## src/rtl/addsub_pkg.sv

```systemverilog
// Shared constants for the adder-subtractor operand sequencer.
// State encodings, default width and settle-counter width.
package addsub_pkg;

    localparam int WIDTH_DEFAULT = 16;
    localparam int CNT_W = 4;

    localparam logic [1:0] ST_IDLE   = 2'd0;
    localparam logic [1:0] ST_SETTLE = 2'd1;
    localparam logic [1:0] ST_HOLD   = 2'd2;

endpackage

```

## src/rtl/addsub_settle_timer.sv

```systemverilog
// Loadable down-counter that flags when the settle dwell is over.
// done is high while running with the count at zero.
module addsub_settle_timer
    import addsub_pkg::*;
#(
    parameter int SETTLE_CYCLES = 2
) (
    input  logic clk,
    input  logic rst,
    input  logic load,
    input  logic run,
    output logic done
);

    localparam logic [CNT_W-1:0] LOAD_VAL = CNT_W'(SETTLE_CYCLES - 1);

    logic [CNT_W-1:0] cnt;

    // reload on accept, otherwise count down to zero while running
    always_ff @(posedge clk or posedge rst) begin
        if (rst) begin
            cnt <= '0;
        end else if (load) begin
            cnt <= LOAD_VAL;
        end else if (run && cnt != '0) begin
            cnt <= cnt - 1'b1;
        end
    end

    assign done = run && (cnt == '0);

endmodule

```

## src/rtl/addsub_op_sequencer.sv

```systemverilog
// Registers operands for the external CLA adder, waits for it to settle,
// captures its result into a handshaked output and a running accumulator.
module addsub_op_sequencer
    import addsub_pkg::*;
#(
    parameter int WIDTH         = WIDTH_DEFAULT,
    parameter int SETTLE_CYCLES = 2
) (
    input  logic             clk,
    input  logic             rst,
    input  logic             in_valid,
    output logic             in_ready,
    input  logic [WIDTH-1:0] in_a,
    input  logic [WIDTH-1:0] in_b,
    input  logic             in_sub,
    input  logic             in_acc,
    input  logic             acc_clear,
    output logic [WIDTH-1:0] add_a,
    output logic [WIDTH-1:0] add_b,
    output logic             add_sub,
    input  logic [WIDTH-1:0] add_c,
    input  logic             add_ovf,
    output logic             out_valid,
    input  logic             out_ready,
    output logic [WIDTH-1:0] out_result,
    output logic             out_ovf,
    output logic             out_zero,
    output logic             out_neg
);

    logic [1:0]       state;
    logic [WIDTH-1:0] op_a;
    logic [WIDTH-1:0] op_b;
    logic             op_sub;
    logic [WIDTH-1:0] acc;
    logic [WIDTH-1:0] acc_next;
    logic             res_vld;
    logic             accept;
    logic             capture;
    logic             done;

    assign acc_next = acc_clear ? '0 : acc;
    assign accept   = (state == ST_IDLE) && in_valid;
    assign capture  = (state == ST_SETTLE) && done;

    addsub_settle_timer #(
        .SETTLE_CYCLES(SETTLE_CYCLES)
    ) u_timer (
        .clk (clk),
        .rst (rst),
        .load(accept),
        .run (state == ST_SETTLE),
        .done(done)
    );

    // control FSM plus operand and result registers
    always_ff @(posedge clk or posedge rst) begin
        if (rst) begin
            state      <= ST_IDLE;
            op_a       <= '0;
            op_b       <= '0;
            op_sub     <= 1'b0;
            out_result <= '0;
            out_ovf    <= 1'b0;
            res_vld    <= 1'b0;
        end else begin
            case (state)
                ST_IDLE: begin
                    if (in_valid) begin
                        op_a   <= in_acc ? acc_next : in_a;
                        op_b   <= in_b;
                        op_sub <= in_sub;
                        state  <= ST_SETTLE;
                    end
                end
                ST_SETTLE: begin
                    if (done) begin
                        out_result <= add_c;
                        out_ovf    <= add_ovf;
                        res_vld    <= 1'b1;
                        state      <= ST_HOLD;
                    end
                end
                ST_HOLD: begin
                    if (out_ready) begin
                        state <= ST_IDLE;
                    end
                end
                default: state <= ST_IDLE;
            endcase
        end
    end

    // accumulator: capture has priority over a clear on the same edge
    always_ff @(posedge clk or posedge rst) begin
        if (rst) begin
            acc <= '0;
        end else if (capture) begin
            acc <= add_c;
        end else if (acc_clear) begin
            acc <= '0;
        end
    end

    assign in_ready  = (state == ST_IDLE) && !rst;
    assign out_valid = (state == ST_HOLD);
    assign add_a     = op_a;
    assign add_b     = op_b;
    assign add_sub   = op_sub;
    assign out_zero  = res_vld && (out_result == '0);
    assign out_neg   = out_result[WIDTH-1];

endmodule

```

## config.mk

```make
export PLATFORM = ihp-sg13g2
export DESIGN_NAME = addsub_op_sequencer
export DESIGN_NICKNAME = d
export VERILOG_FILES = /design/src/rtl/addsub_pkg.sv /design/src/rtl/addsub_settle_timer.sv /design/src/rtl/addsub_op_sequencer.sv
export SDC_FILE = /design/constraint.sdc
export NUM_CORES = 1
export LEC_CHECK = 0
export BUFFER_PORTS_ARGS = -buffer_cell sg13g2_buf_4
export CORE_AREA = 20 20 124 127
export DETAILED_ROUTE_END_ITERATION = 10
export DIE_AREA = 0 0 144 147
export GPL_ROUTABILITY_DRIVEN = 0
export PLACE_DENSITY_LB_ADDON = 0.3
export SETUP_SLACK_MARGIN = 0.05
export SLEW_MARGIN = 25
export SYNTH_ARGS = -nofsm -noshare
export SYNTH_HDL_FRONTEND = slang
export SYNTH_SLANG_ARGS = --single-unit
```

## constraint.sdc

```tcl
create_clock -name clk -period 3.5 [get_ports clk]
set_input_delay 0.7 -clock clk [delete_from_list [all_inputs] [get_ports clk]]
set_output_delay 0.7 -clock clk [all_outputs]
set_load 0.01 [all_outputs]
```

; After elaboration in Yosys (flattened, before gate mapping)
; Cells that the tools add are included.
[word_totals]
mem_bits_rw = 0
rom_bits = 0
out_inout_bits = 54
latch_bits = 0
reg_bits = 73
word_cells = 39
n_memories = 0
[op_classes]
div_mod_pow = 0
bitwise_logic = 0
shift = 0
n_addsub = 1
reduce_logical = 15
muxes = 9
n_eq_ne = 5
order_cmp = 0
mul = 0
[ops]
columns = operator, n
row1 = $mux 16, 3
row2 = $logic_not 16->1, 1
row3 = $mux 4, 2
row4 = $logic_and 1x1->1, 6
row5 = $mux 2, 3
row6 = $pmux 2 s3, 1
row7 = $logic_not 4->1, 1
row8 = $ne 2x2->1 const B, 2
row9 = $reduce_and 2->1, 2
row10 = $reduce_bool 4->1, 1
row11 = $sub 4x1->4 const B, 1
row12 = $reduce_and 3->1, 1
row13 = $eq 2x1->1 const B, 1
row14 = $eq 2x2->1 const B, 1
row15 = $logic_not 2->1, 1
row16 = $ne 2x1->1 const B, 1
row17 = $reduce_bool 2->1, 1
row18 = $logic_not 1->1, 1

; Depth between registers and ports, before layout
; Gate-level depths: netlist of the first run.
[depth]
depth_word = 4
ltp_mapped = 5
ltp_nobuf = 3

; Hierarchy
; A second synthesis of the first run with hierarchy kept.
[unflattened]
hier_cells = 222
hier_area_um2 = 5836.9
[by_module_without_submodules]
columns = mod, cells_each, area_each_um2, instances, seq_area_each_um2
row1 = addsub_op_sequencer, 199, 5459.5, 1, 3380.2
row2 = addsub_settle_timer, 23, 377.4, 1, 196.0

; Worst setup path after synthesis of the first run
; OpenSTA, ideal clock, no wires.
[synth_timing]
kind = input to output
start = input rst
end = output in_ready
cell_stages = 1
setup_slack_ps = 1971
arrival_ps = 829
cell_sequence = nor3_1
[synth_between]
elab_chain_cells = 2
[synth_rtl]
columns = element, line_no
row1 = "start, declared", addsub_op_sequencer.sv:10  ; input logic rst,
row2 = $logic_not 1->1, addsub_op_sequencer.sv:105  ; assign in_ready = (state == ST_IDLE) && !rst;
row3 = $logic_and 1x1->1, addsub_op_sequencer.sv:105
row4 = "end, declared", addsub_op_sequencer.sv:12  ; output logic in_ready,
; No other way between the ends.

; Final worst setup path of the first run
[layout_timing]
start = register out_result[12]
end = output out_zero
[layout_between]
elab_chain_cells = 2
[layout_rtl]
columns = element, line_no
row1 = "start, declared", addsub_op_sequencer.sv:25  ; output logic [WIDTH-1:0] out_result,
row2 = "start signal, assigned", addsub_op_sequencer.sv:63  ; out_result <= '0;
row3 = "start signal, assigned", addsub_op_sequencer.sv:78  ; out_result <= add_c;
row4 = $logic_not 16->1, addsub_op_sequencer.sv:110  ; assign out_zero = res_vld && (out_result == '0);
row5 = $logic_and 1x1->1, addsub_op_sequencer.sv:110
row6 = "end, declared", addsub_op_sequencer.sv:27  ; output logic out_zero,
; No other way between the ends.

==> results of run 1 <==
## stage by stage
stage | util | instance area [um^2] | std cells | hold slack, ns | total power (W)
floorplan | - | 5800 | 220 | 0.260 | 0.00234
global placement | 0.692 | 7320 | 341 | 0.279 | 0.00273
detailed placement | 0.692 | 7320 | 341 | 0.284 | 0.00276
CTS | 0.732 | 7750 | 365 | 0.293 | 0.00333
global route | 0.732 | 7750 | 365 | 0.324 | 0.00344
finish | 0.732 | 7750 | 365 | 0.292 | 0.00329
## how the worst max path moves through the flow
stage / start / to / slack, ns / depth (start not counted)
2_1_floorplan: rst / acc[0] / 1.32 / 1
3_3_place_gp: in_valid / add_b[3] / 1.83 / 5
3_5_place_dp: rst / out_ovf / 1.79 / 5
4_1_cts: out_result[12] / out_zero / 1.64 / 4
5_1_grt: out_result[12] / out_zero / 1.60 / 4
6_report: out_result[12] / out_zero / 1.67 / 4
## final cells by class
type	count	area, um^2
multi-input combinational	130	1960
fill	435	2830
timing repair buffer	133	1760
clock inverter	7	38.1
sequential	73	3580
clock buffer	17	392
inverter	5	27.2
## cell usage after synthesis, types with 3 or more instances
cell type / instances / area [um^2]
sg13g2_buf_4: 5 / 72.6
sg13g2_a22oi_1: 3 / 32.5
sg13g2_mux2_1: 82 / 1490
sg13g2_nor2b_1: 17 / 154
sg13g2_dfrbpq_1: 73 / 3580
sg13g2_o21ai_1: 3 / 27.2
sg13g2_inv_1: 5 / 27.2
sg13g2_nand3_1: 3 / 27.2
sg13g2_buf_16: 3 / 136
sg13g2_nor3_1: 5 / 45.4
sg13g2_nand2b_1: 3 / 27.2
## layer usage
metal   wire, um  part of all wire  vias up  global-route usage
Metal1         -                 -     1120                   -
Metal2      6200              0.58      888               0.192
Metal3      4430              0.41       18               0.108
Metal4        63            0.0059        0                   0
Metal5         0                 0        -                   0
## cell families (layout without fill, tap and decap cells)
logic type             count (synthesis)  count (layout)  share of synthesized area
DFF                                   73              73                      0.616
buffers and inverters                 17             162                     0.0463
AOI/OAI and AO/OA                      7               7                     0.0125
and+or+nand+nor                       41              41                     0.0688
muxes                                 82              82                      0.256
## power by group
group / switching, W / total (W) / internal, W
Clock: 0.000210 / 0.000560 / 0.000350
Combinational: 0.000328 / 0.000958 / 0.000630
Sequential: 0.000135 / 0.00177 / 0.00163
## sequential cells by signal (all words and copies together), names as in the netlist
signal / flops
state: 2
acc: 16
res_vld: 1
u_timer.cnt: 4
add_b: 16
add_sub: 1
out_result: 16
out_ovf: 1
add_a: 16
## worst min-delay path: cells and delay by family (launching register included)
kind | cells | cell delay, ns
flip-flops | 1 | 0.17
buffers and inverters | 1 | 0.05
AND/OR/NAND/NOR | 1 | 0.04
==> results.json, run 1 <==
{
  "clk_pin_slew_worst_paths_ns": 0.03,
  "post_synth_num_cell_types": 22,
  "cp_slowest_cell": "sg13g2_or4_1",
  "setup_ws_ns": 1.67,
  "remaining_drc_errors": 0,
  "antenna_cells": 0,
  "grt_use_total": 0.0723,
  "layout_min_cycle_time_ns": 1.83,
  "worst_hold_path_type": "flop to flop",
  "rows": 27,
  "dpl.hpwl_um": 8980,
  "port_buffers": 109,
  "max_freq_mhz": 547,
  "number_of_global_route_vias_before_repair": 2273,
  "grt-ovfl-total": 0,
  "floorplan.tapcells": 0,
  "post_cts_resize_count": 0,
  "yosys_most_used_dff": "sg13g2_dfrbpq_1",
  "final-hold-violation-count": 0,
  "worst-slew-pin-transition_ns": 0.440,
  "maximum_number_of_pins_on_one_net_before_global_route_repair": 17,
  "ir_worst_vdd_uv": 4630,
  "synth_area_um2": 5800,
  "critical-path-max-stage-delay_ns": 0.21,
  "critical_path_peak_fanout": 3,
  "dp_worst_setup_slack_ns": 1.79,
  "max_cap_viol_count": 0,
  "start_kind": "flop",
  "crit_buf_inv": 1,
  "grt_pass1_wl_um": 16300,
  "vias_per_cell": 5.55,
  "cts-root-to-sink-buffers": 2,
  "initial_core_util": 0.549,
  "drv_fanout": 1,
  "clock-skew-final_ns": 0.00386,
  "synth_sequential_area_ratio": 0.616,
  "ant_nets": 0,
  "cp_data_arrival_time_ns": 1.13,
  "layout-drive-gt1-share": 0.351,
  "syn-instance-count": 220,
  "unrepaired_setup_endpoints_after_global_routing": "false",
  "setup-violations-final": 0,
  "r2r_start": "state[0]",
  "detailedRoute.firstPassIterationCount": 4,
  "power_density_nw_per_um2": 424,
  "critical_path_required_ns": 2.80,
  "routed_wirelength_um": 10700,
  "drtIter0Drc": 87,
  "worst_reg_to_reg_cells": 5,
  "grt_antenna_before_repair": 0,
  "post_drt_wl_per_cell_um": 29.3,
  "tritoncts_clock_tree": "done",
  "reg2reg_to": "acc[1]",
  "cts_hold_buffers": 0,
  "run_status": "finished, violations left",
  "yosys_register_bits": 73,
  "p_leak_nw": 249,
  "io-pin-count": 110,
  "criticalPathCategory": "flop to primary output",
  "reg2reg_setup_slack_ns": 1.94,
  "yosys_warnings": 1,
  "die-height_um": 147,
  "hold_path.startpoint": "res_vld",
  "number_of_levels_in_the_clock_h_tree": 4,
  "failed_checks": "max-fanout violations",
  "final_cell_mix": "110 x sg13g2_buf_4, 82 x sg13g2_mux2_1, 73 x sg13g2_dfrbpq_1, 24 x sg13g2_buf_1, 17 x sg13g2_nor2b_1",
  "cts.sinks": 73,
  "net_count_after_synthesis": 276,
  "timing.setup.tns_ns": 0,
  "cp_cell_sequence": "or4_1 -> nor3_1 -> and4_1 -> buf_4",
  "detailroute.via_count": 2026,
  "maxSlewHeadroom": 0.825,
  "hold_path_end": "res_vld",
  "post_syn_area_per_cell_um2": 26.4,
  "syn_to_final_growth_pct": 33.5,
  "cts_made_buffers": 17,
  "whs_path_depth": 2,
  "num-nets-final": 416,
  "critPathCaptureType": "primary output",
  "cp_top_family": "simple AND/OR/NAND/NOR gates",
  "clock_tree.root_cell": "sg13g2_buf_4",
  "die_width_um": 144,
  "fp.dieArea_um2": 21200,
  "later_pin_clock_latency_in_the_skew_report_ns": 0.33,
  "min_period_over_period": 0.522,
  "cts.repair_timing.setup_buffer_count": 0,
  "final_common_cell": "sg13g2_buf_4",
  "slew_viol_final": 0,
  "core_area_um2": 10600
}
Note: power is estimated with default switching activity, not from simulation.
==> run 2, diff against run 1 <==
ABC_AREA = 1   (was not set)
CORE_AREA = 20 20 128 131   (was 20 20 124 127)
DIE_AREA = 0 0 148 151   (was 0 0 144 147)
clock period = 1.8 ns   (was 3.5 ns; I/O delays follow)
==> run 2 against run 1 <==
  * The flow still finishes with violations (max-fanout violations)
  * Critical path depth increased by 2
  * Count of clock-buffer cells in the layout unchanged
  * Largest cell class unchanged
  * Clock power increased by 98%
==> results.json, run 2 <==
{
  "setup_ws_ns": 0.364,
  "final_cells": 508,
  "synth_area_um2": 5880,
  "run_status": "finished, violations left",
  "net_count_after_synthesis": 409,
  "final_common_cell": "sg13g2_buf_4",
  "die-height_um": 151,
  "start_kind": "flop",
  "grt_pass1_wl_um": 19300,
  "detailroute.via_count": 2708,
  "worst_hold_path_type": "primary input to flop",
  "maximum_number_of_pins_on_one_net_before_global_route_repair": 17,
  "cts_hold_buffers": 0,
  "clock-skew-final_ns": 0.00336,
  "layout_min_cycle_time_ns": 1.44,
  "synthDominantAreaCellType": "sg13g2_dfrbpq_1",
  "synth_xor_area_frac": 0.00494,
  "post_cts_resize_count": 0,
  "cpMostUsedCell": "sg13g2_nor2_1",
  "critical_path_required_ns": 1.44,
  "netlist_top_cells_area": "sg13g2_dfrbpq_1 61%, sg13g2_o21ai_1 7.7%, sg13g2_nor2_1 7.0%",
  "routed_wirelength_um": 12400,
  "initial_core_util": 0.517,
  "synth_top_cells_by_count": "73 x sg13g2_dfrbpq_1, 57 x sg13g2_nor2_1, 50 x sg13g2_o21ai_1, 49 x sg13g2_nand2_1, 42 x sg13g2_inv_1",
  "synthSimpleGateAreaFrac": 0.231,
  "fp.dieArea_um2": 22300,
  "finish.utilization": 0.702,
  "synth_sequential_area_ratio": 0.608,
  "worst-slew-pin-transition_ns": 0.308,
  "final-hold-violation-count": 0,
  "synth_mux_area_frac": 0,
  "antenna_cells": 0,
  "critical_path_peak_fanout": 2,
  "remaining_drc_errors": 0,
  "dpl.hpwl_um": 10000,
  "place_inst": 484,
  "number_of_levels_in_the_clock_h_tree": 4,
  "n_fill_cell": 553,
  "cts-root-to-sink-buffers": 2,
  "max_freq_mhz": 697,
  "yosys_warnings": 1,
  "post_drt_wl_per_cell_um": 24.4,
  "p_leak_nw": 269,
  "number_of_global_route_vias_before_repair": 2891,
  "power_density_nw_per_um2": 803,
  "rows": 28,
  "cp_slowest_cell": "sg13g2_dfrbpq_1",
  "reg2reg_setup_slack_ns": 0.58,
  "later_pin_clock_latency_in_the_skew_report_ns": 0.33,
  "post_syn_area_per_cell_um2": 16.7,
  "core_area_um2": 11400,
  "layout-drive-gt1-share": 0.299,
  "drv_fanout": 1,
  "cts_made_buffers": 17,
  "clk_pin_slew_worst_paths_ns": 0.03,
  "clock_tree.root_cell": "sg13g2_buf_4",
  "post-synth-top-count-cell": "sg13g2_dfrbpq_1",
  "drtIter0Drc": 123,
  "detailedRoute.firstPassIterationCount": 4,
  "setup-violations-final": 0,
  "cts.repair_timing.setup_buffer_count": 0,
  "failed_checks": "max-fanout violations",
  "critPathCaptureType": "primary output",
  "combinational_family_with_the_most_area_after_synthesis": "simple AND/OR/NAND/NOR gates",
  "grt_antenna_before_repair": 0,
  "post_synth_num_cell_types": 19,
  "synth_top_area_frac": 0.608,
  "vias_per_cell": 5.33,
  "maxSlewHeadroom": 0.877,
  "yosys_most_used_dff": "sg13g2_dfrbpq_1",
  "synth_compound_gate_area_share": 0.0787,
  "timing.setup.tns_ns": 0,
  "slew_viol_final": 0,
  "criticalPathCategory": "flop to primary output",
  "tritoncts_clock_tree": "done",
  "num-nets-final": 559,
  "grt_use_total": 0.0802,
  "cp_data_arrival_time_ns": 1.08,
  "critical-path-max-stage-delay_ns": 0.18,
  "max_cap_viol_count": 0,
  "syn_to_final_growth_pct": 35.9,
  "port_buffers": 109,
  "final_cell_mix": "111 x sg13g2_buf_4, 73 x sg13g2_dfrbpq_1, 57 x sg13g2_nor2_1, 50 x sg13g2_o21ai_1, 49 x sg13g2_nand2_1",
  "die_width_um": 148,
  "cts.sinks": 73,
  "dp_worst_setup_slack_ns": 0.482,
  "floorplan.tapcells": 0,
  "unrepaired_setup_endpoints_after_global_routing": "false",
  "io-pin-count": 110,
  "min_period_over_period": 0.798,
  "grt-ovfl-total": 0,
  "ant_nets": 0,
  "syn-instance-count": 353,
  "yosys_register_bits": 73,
  "cp_cell_sequence": "inv_1 -> nand2_1 -> nor2_1 -> nand3_1 -> nor2_1 -> buf_4",
  "ir_worst_vdd_uv": 12000
}
run 2: cell types whose count changed after synthesis, moves of 5 or more:
| cell | delta |
|---|---|
| sg13g2_nand2_2 | +16 |
| sg13g2_nor2_1 | +55 |
| sg13g2_buf_8 | +5 |
| sg13g2_buf_4 | -5 |
| sg13g2_inv_1 | +37 |
| sg13g2_o21ai_1 | +47 |
| sg13g2_nor3_1 | +13 |
| sg13g2_nand2_1 | +47 |
| sg13g2_mux2_1 | -82 |
run 2: area by class of cell:
| cell class | instances | area, um^2 | area share |
|---|---|---|---|
| inverter | 43 | 238 | 0.0297 |
| multi-input combinational | 220 | 1850 | 0.232 |
| sequential | 73 | 3580 | 0.447 |
| clock inverter | 7 | 38.1 | 0.00477 |
| timing repair buffer | 148 | 1900 | 0.237 |
| clock buffer | 17 | 392 | 0.0490 |
run 2: power breakdown:
group | total, W | switching [W] | internal [W]
sequential | 0.00346 | 0.000255 | 0.00320
combinational | 0.00185 | 0.000906 | 0.000946
clock | 0.00111 | 0.000425 | 0.000681
run 2: worst max-delay path: cells and delay by family, from the launching register on:
family	cells	cell delay, ns
flops	1	0.18
buf+inv	2	0.17
simple gates	4	0.39
run 2: worst paths after layout:
path,startpoint,end,depth (start not counted)
max,out_result[4],out_zero,6
min,add_ovf,out_ovf,3
max reg2reg,u_timer.cnt[0],acc[12],7
min reg2reg,u_timer.cnt[3],u_timer.cnt[3],1
max in group asynchronous,rst,acc[10],4
min in group asynchronous,rst,u_timer.cnt[3],2
run 2: logic make-up (layout without fill, tap and decap cells):
group / after synthesis / count (layout)
buffers and inverters: 60 / 215
xor gates and xnor gates: 2 / 2
DFF: 73 / 73
and+or+nand+nor: 167 / 167
AOI/OAI and AO/OA: 51 / 51
run 2: through the flow:
step	power, W	cell area (um^2)	hold WS, ns
CTS	0.00648	7990	0.177
floorplan	0.00435	5880	0.263
detailed placement	0.00534	7560	0.278
global route	0.00675	7990	0.164
global placement	0.00528	7560	0.277
finish	0.00641	7990	0.189
run 2: routing by layer:
layer	GRT usage	vias to the layer above	routed length [um]
Metal1	-	1465	-
Metal2	0.203	1211	6530
Metal5	0	-	0
Metal4	0	0	218
Metal3	0.128	32	5660
==> run 3, diff against run 2 <==
ABC_AREA = 0   (was 1)
CORE_AREA = 20 20 134 137   (was 20 20 128 131)
DIE_AREA = 0 0 154 157   (was 0 0 148 151)
clock period = 1.25 ns   (was 1.8 ns; I/O delays follow)
==> run 3 against run 2 <==
  * Flip-flop and latch count is the same
  * Highest routed layer unchanged
  * The run ends with max-fanout violations, negative setup slack unresolved
  * Register-to-register slack lost 0.39 ns
  * Largest cell class unchanged
  * Wire length shrank 14%
  * Power grew 44%
  * Non-clock buffer count shrank 8
  * Clock power grew 43%
  * Die area grew 8.2%
==> results.json, run 3 (synthesis gave the netlist of run 1 again) <==
{
  "slew_viol_final": 0,
  "syn_to_final_growth_pct": 35.2,
  "critPathCaptureType": "primary output",
  "clk_pin_slew_worst_paths_ns": 0.03,
  "remaining_drc_errors": 0,
  "crit_buf_inv": 1,
  "whs_path_depth": 2,
  "grt-ovfl-total": 0,
  "run_status": "finished, violations left",
  "final_cell_mix": "112 x sg13g2_buf_4, 82 x sg13g2_mux2_1, 71 x sg13g2_dfrbpq_1, 19 x sg13g2_buf_1, 17 x sg13g2_nor2b_1",
  "cp_top_family": "simple AND/OR/NAND/NOR gates",
  "setup-violations-final": 1,
  "cts.repair_timing.setup_buffer_count": 0,
  "max_cap_viol_count": 0,
  "number_of_levels_in_the_clock_h_tree": 4,
  "grt_pass1_wl_um": 16200,
  "failed_checks": "max-fanout violations, negative setup slack",
  "min_period_over_period": 1.06,
  "max_freq_mhz": 752,
  "cp_cell_sequence": "or4_1 -> nor3_2 -> and4_1 -> buf_4",
  "cp_data_arrival_time_ns": 1.08,
  "reg2reg_setup_slack_ns": 0.19,
  "worst_setup_path_endpoint": "out_zero",
  "n_fill_cell": 612,
  "rows": 30,
  "critical-path-max-stage-delay_ns": 0.21,
  "die-height_um": 157,
  "core_area_um2": 12900,
  "fp.dieArea_um2": 24200,
  "dp_worst_setup_slack_ns": 0.112,
  "ir_worst_vdd_uv": 15100,
  "antenna_cells": 0,
  "port_buffers": 109,
  "criticalPathCategory": "flop to primary output",
  "p_leak_nw": 389,
  "clock_tree.root_cell": "sg13g2_buf_4",
  "initial_core_util": 0.450,
  "vias_per_cell": 5.31,
  "post_drt_wl_per_cell_um": 28.8,
  "unrepaired_setup_endpoints_after_global_routing": "true",
  "die_width_um": 154,
  "cts.sinks": 73,
  "tritoncts_clock_tree": "done",
  "grt_use_total": 0.0636,
  "cts-root-to-sink-buffers": 2,
  "worst-slew-pin-transition_ns": 0.213,
  "reg2reg_to": "out_result[0]",
  "detailedRoute.firstPassIterationCount": 6,
  "power_density_nw_per_um2": 1180,
  "layout_min_cycle_time_ns": 1.33,
  "maximum_number_of_pins_on_one_net_before_global_route_repair": 17,
  "grt_antenna_before_repair": 0,
  "drv_fanout": 1,
  "clock-skew-final_ns": 0.00327,
  "ant_nets": 0,
  "worst_setup_path_startpoint": "out_result[12]",
  "finish.utilization": 0.608,
  "drtIter0Drc": 86,
  "cp_slowest_cell": "sg13g2_or4_1",
  "dpl.hpwl_um": 9110,
  "post_cts_resize_count": 3,
  "r2r_start": "state[0]",
  "cts_hold_buffers": 0,
  "layout-drive-gt1-share": 0.390,
  "worst_hold_path_type": "primary input to flop",
  "num-nets-final": 423,
  "floorplan.tapcells": 0,
  "setup_ws_ns": -0.0797,
  "critical_path_required_ns": 1.00,
  "maxSlewHeadroom": 0.915,
  "critical_path_peak_fanout": 3,
  "cp_num_cells": 4,
  "number_of_global_route_vias_before_repair": 2256,
  "cts_made_buffers": 17,
  "final_common_cell": "sg13g2_buf_4",
  "final-hold-violation-count": 0,
  "routed_wirelength_um": 10700,
  "later_pin_clock_latency_in_the_skew_report_ns": 0.33,
  "io-pin-count": 110,
  "worst_reg_to_reg_cells": 5,
  "start_kind": "flop",
  "detailroute.via_count": 1974,
  "timing.setup.tns_ns": -0.0797
}
run 3: cell count changes in the layout (fill, tap and decap cells not counted), moves of 3 or more:
cell	change
sg13g2_mux2_1	+82
sg13g2_a22oi_1	+3
sg13g2_nor3_1	-14
sg13g2_nor2_1	-55
sg13g2_o21ai_1	-47
sg13g2_nand2_2	-15
sg13g2_buf_2	+6
sg13g2_inv_1	-37
sg13g2_nand2_1	-48
sg13g2_buf_1	-14
run 3: worst reg2reg max path: stages, from the launching register on:
cell and delay [ns]:
sg13g2_dfrbpq_1 0.24, sg13g2_nor2b_2 0.17, sg13g2_nand3_1 0.10, sg13g2_buf_4 0.11, sg13g2_buf_1 0.17, sg13g2_mux2_1 0.17
run 3: area by class of cell:
class | count | area (um^2) | area share
multi-input cells | 130 | 1970 | 0.251
repair buffers | 140 | 1840 | 0.234
clock inverters | 7 | 38.1 | 0.00485
flip-flops and latches | 73 | 3580 | 0.456
clock buffers | 17 | 392 | 0.0499
inverters | 5 | 29.0 | 0.00370
run 3: worst min-delay path by stage:
stage | from | to | slack [ns]
global placement | res_vld | res_vld | 0.27
finish | out_ready | state[1] | 0.07
global route | out_ready | state[1] | 0.04
detailed placement | res_vld | res_vld | 0.30
floorplan | res_vld | res_vld | 0.26
CTS | out_ready | state[1] | 0.06
run 3: through the flow:
stage / hold WS, ns / total power (W) / std cells / cell area (um^2)
2_1_floorplan: 0.260 / 0.00656 / 220 / 5810
3_3_place_gp: 0.272 / 0.00770 / 348 / 7400
4_1_cts: 0.0581 / 0.00938 / 372 / 7850
3_5_place_dp: 0.301 / 0.00776 / 348 / 7400
5_1_grt: 0.0449 / 0.00972 / 372 / 7850
6_report: 0.0739 / 0.00927 / 372 / 7850
run 3: per-layer routing:
metal,global-route usage,wire (um),up-vias
Metal3,0.0988,4770,8
Metal2,0.165,5920,827
Metal1,-,-,1139
Metal5,0,0,-
Metal4,0,19,0
run 3: power by group:
group	internal [W]	switching, W
clock network	0.000979	0.000606
logic	0.00180	0.000914
registers	0.00458	0.000384
total	0.00736	0.00190
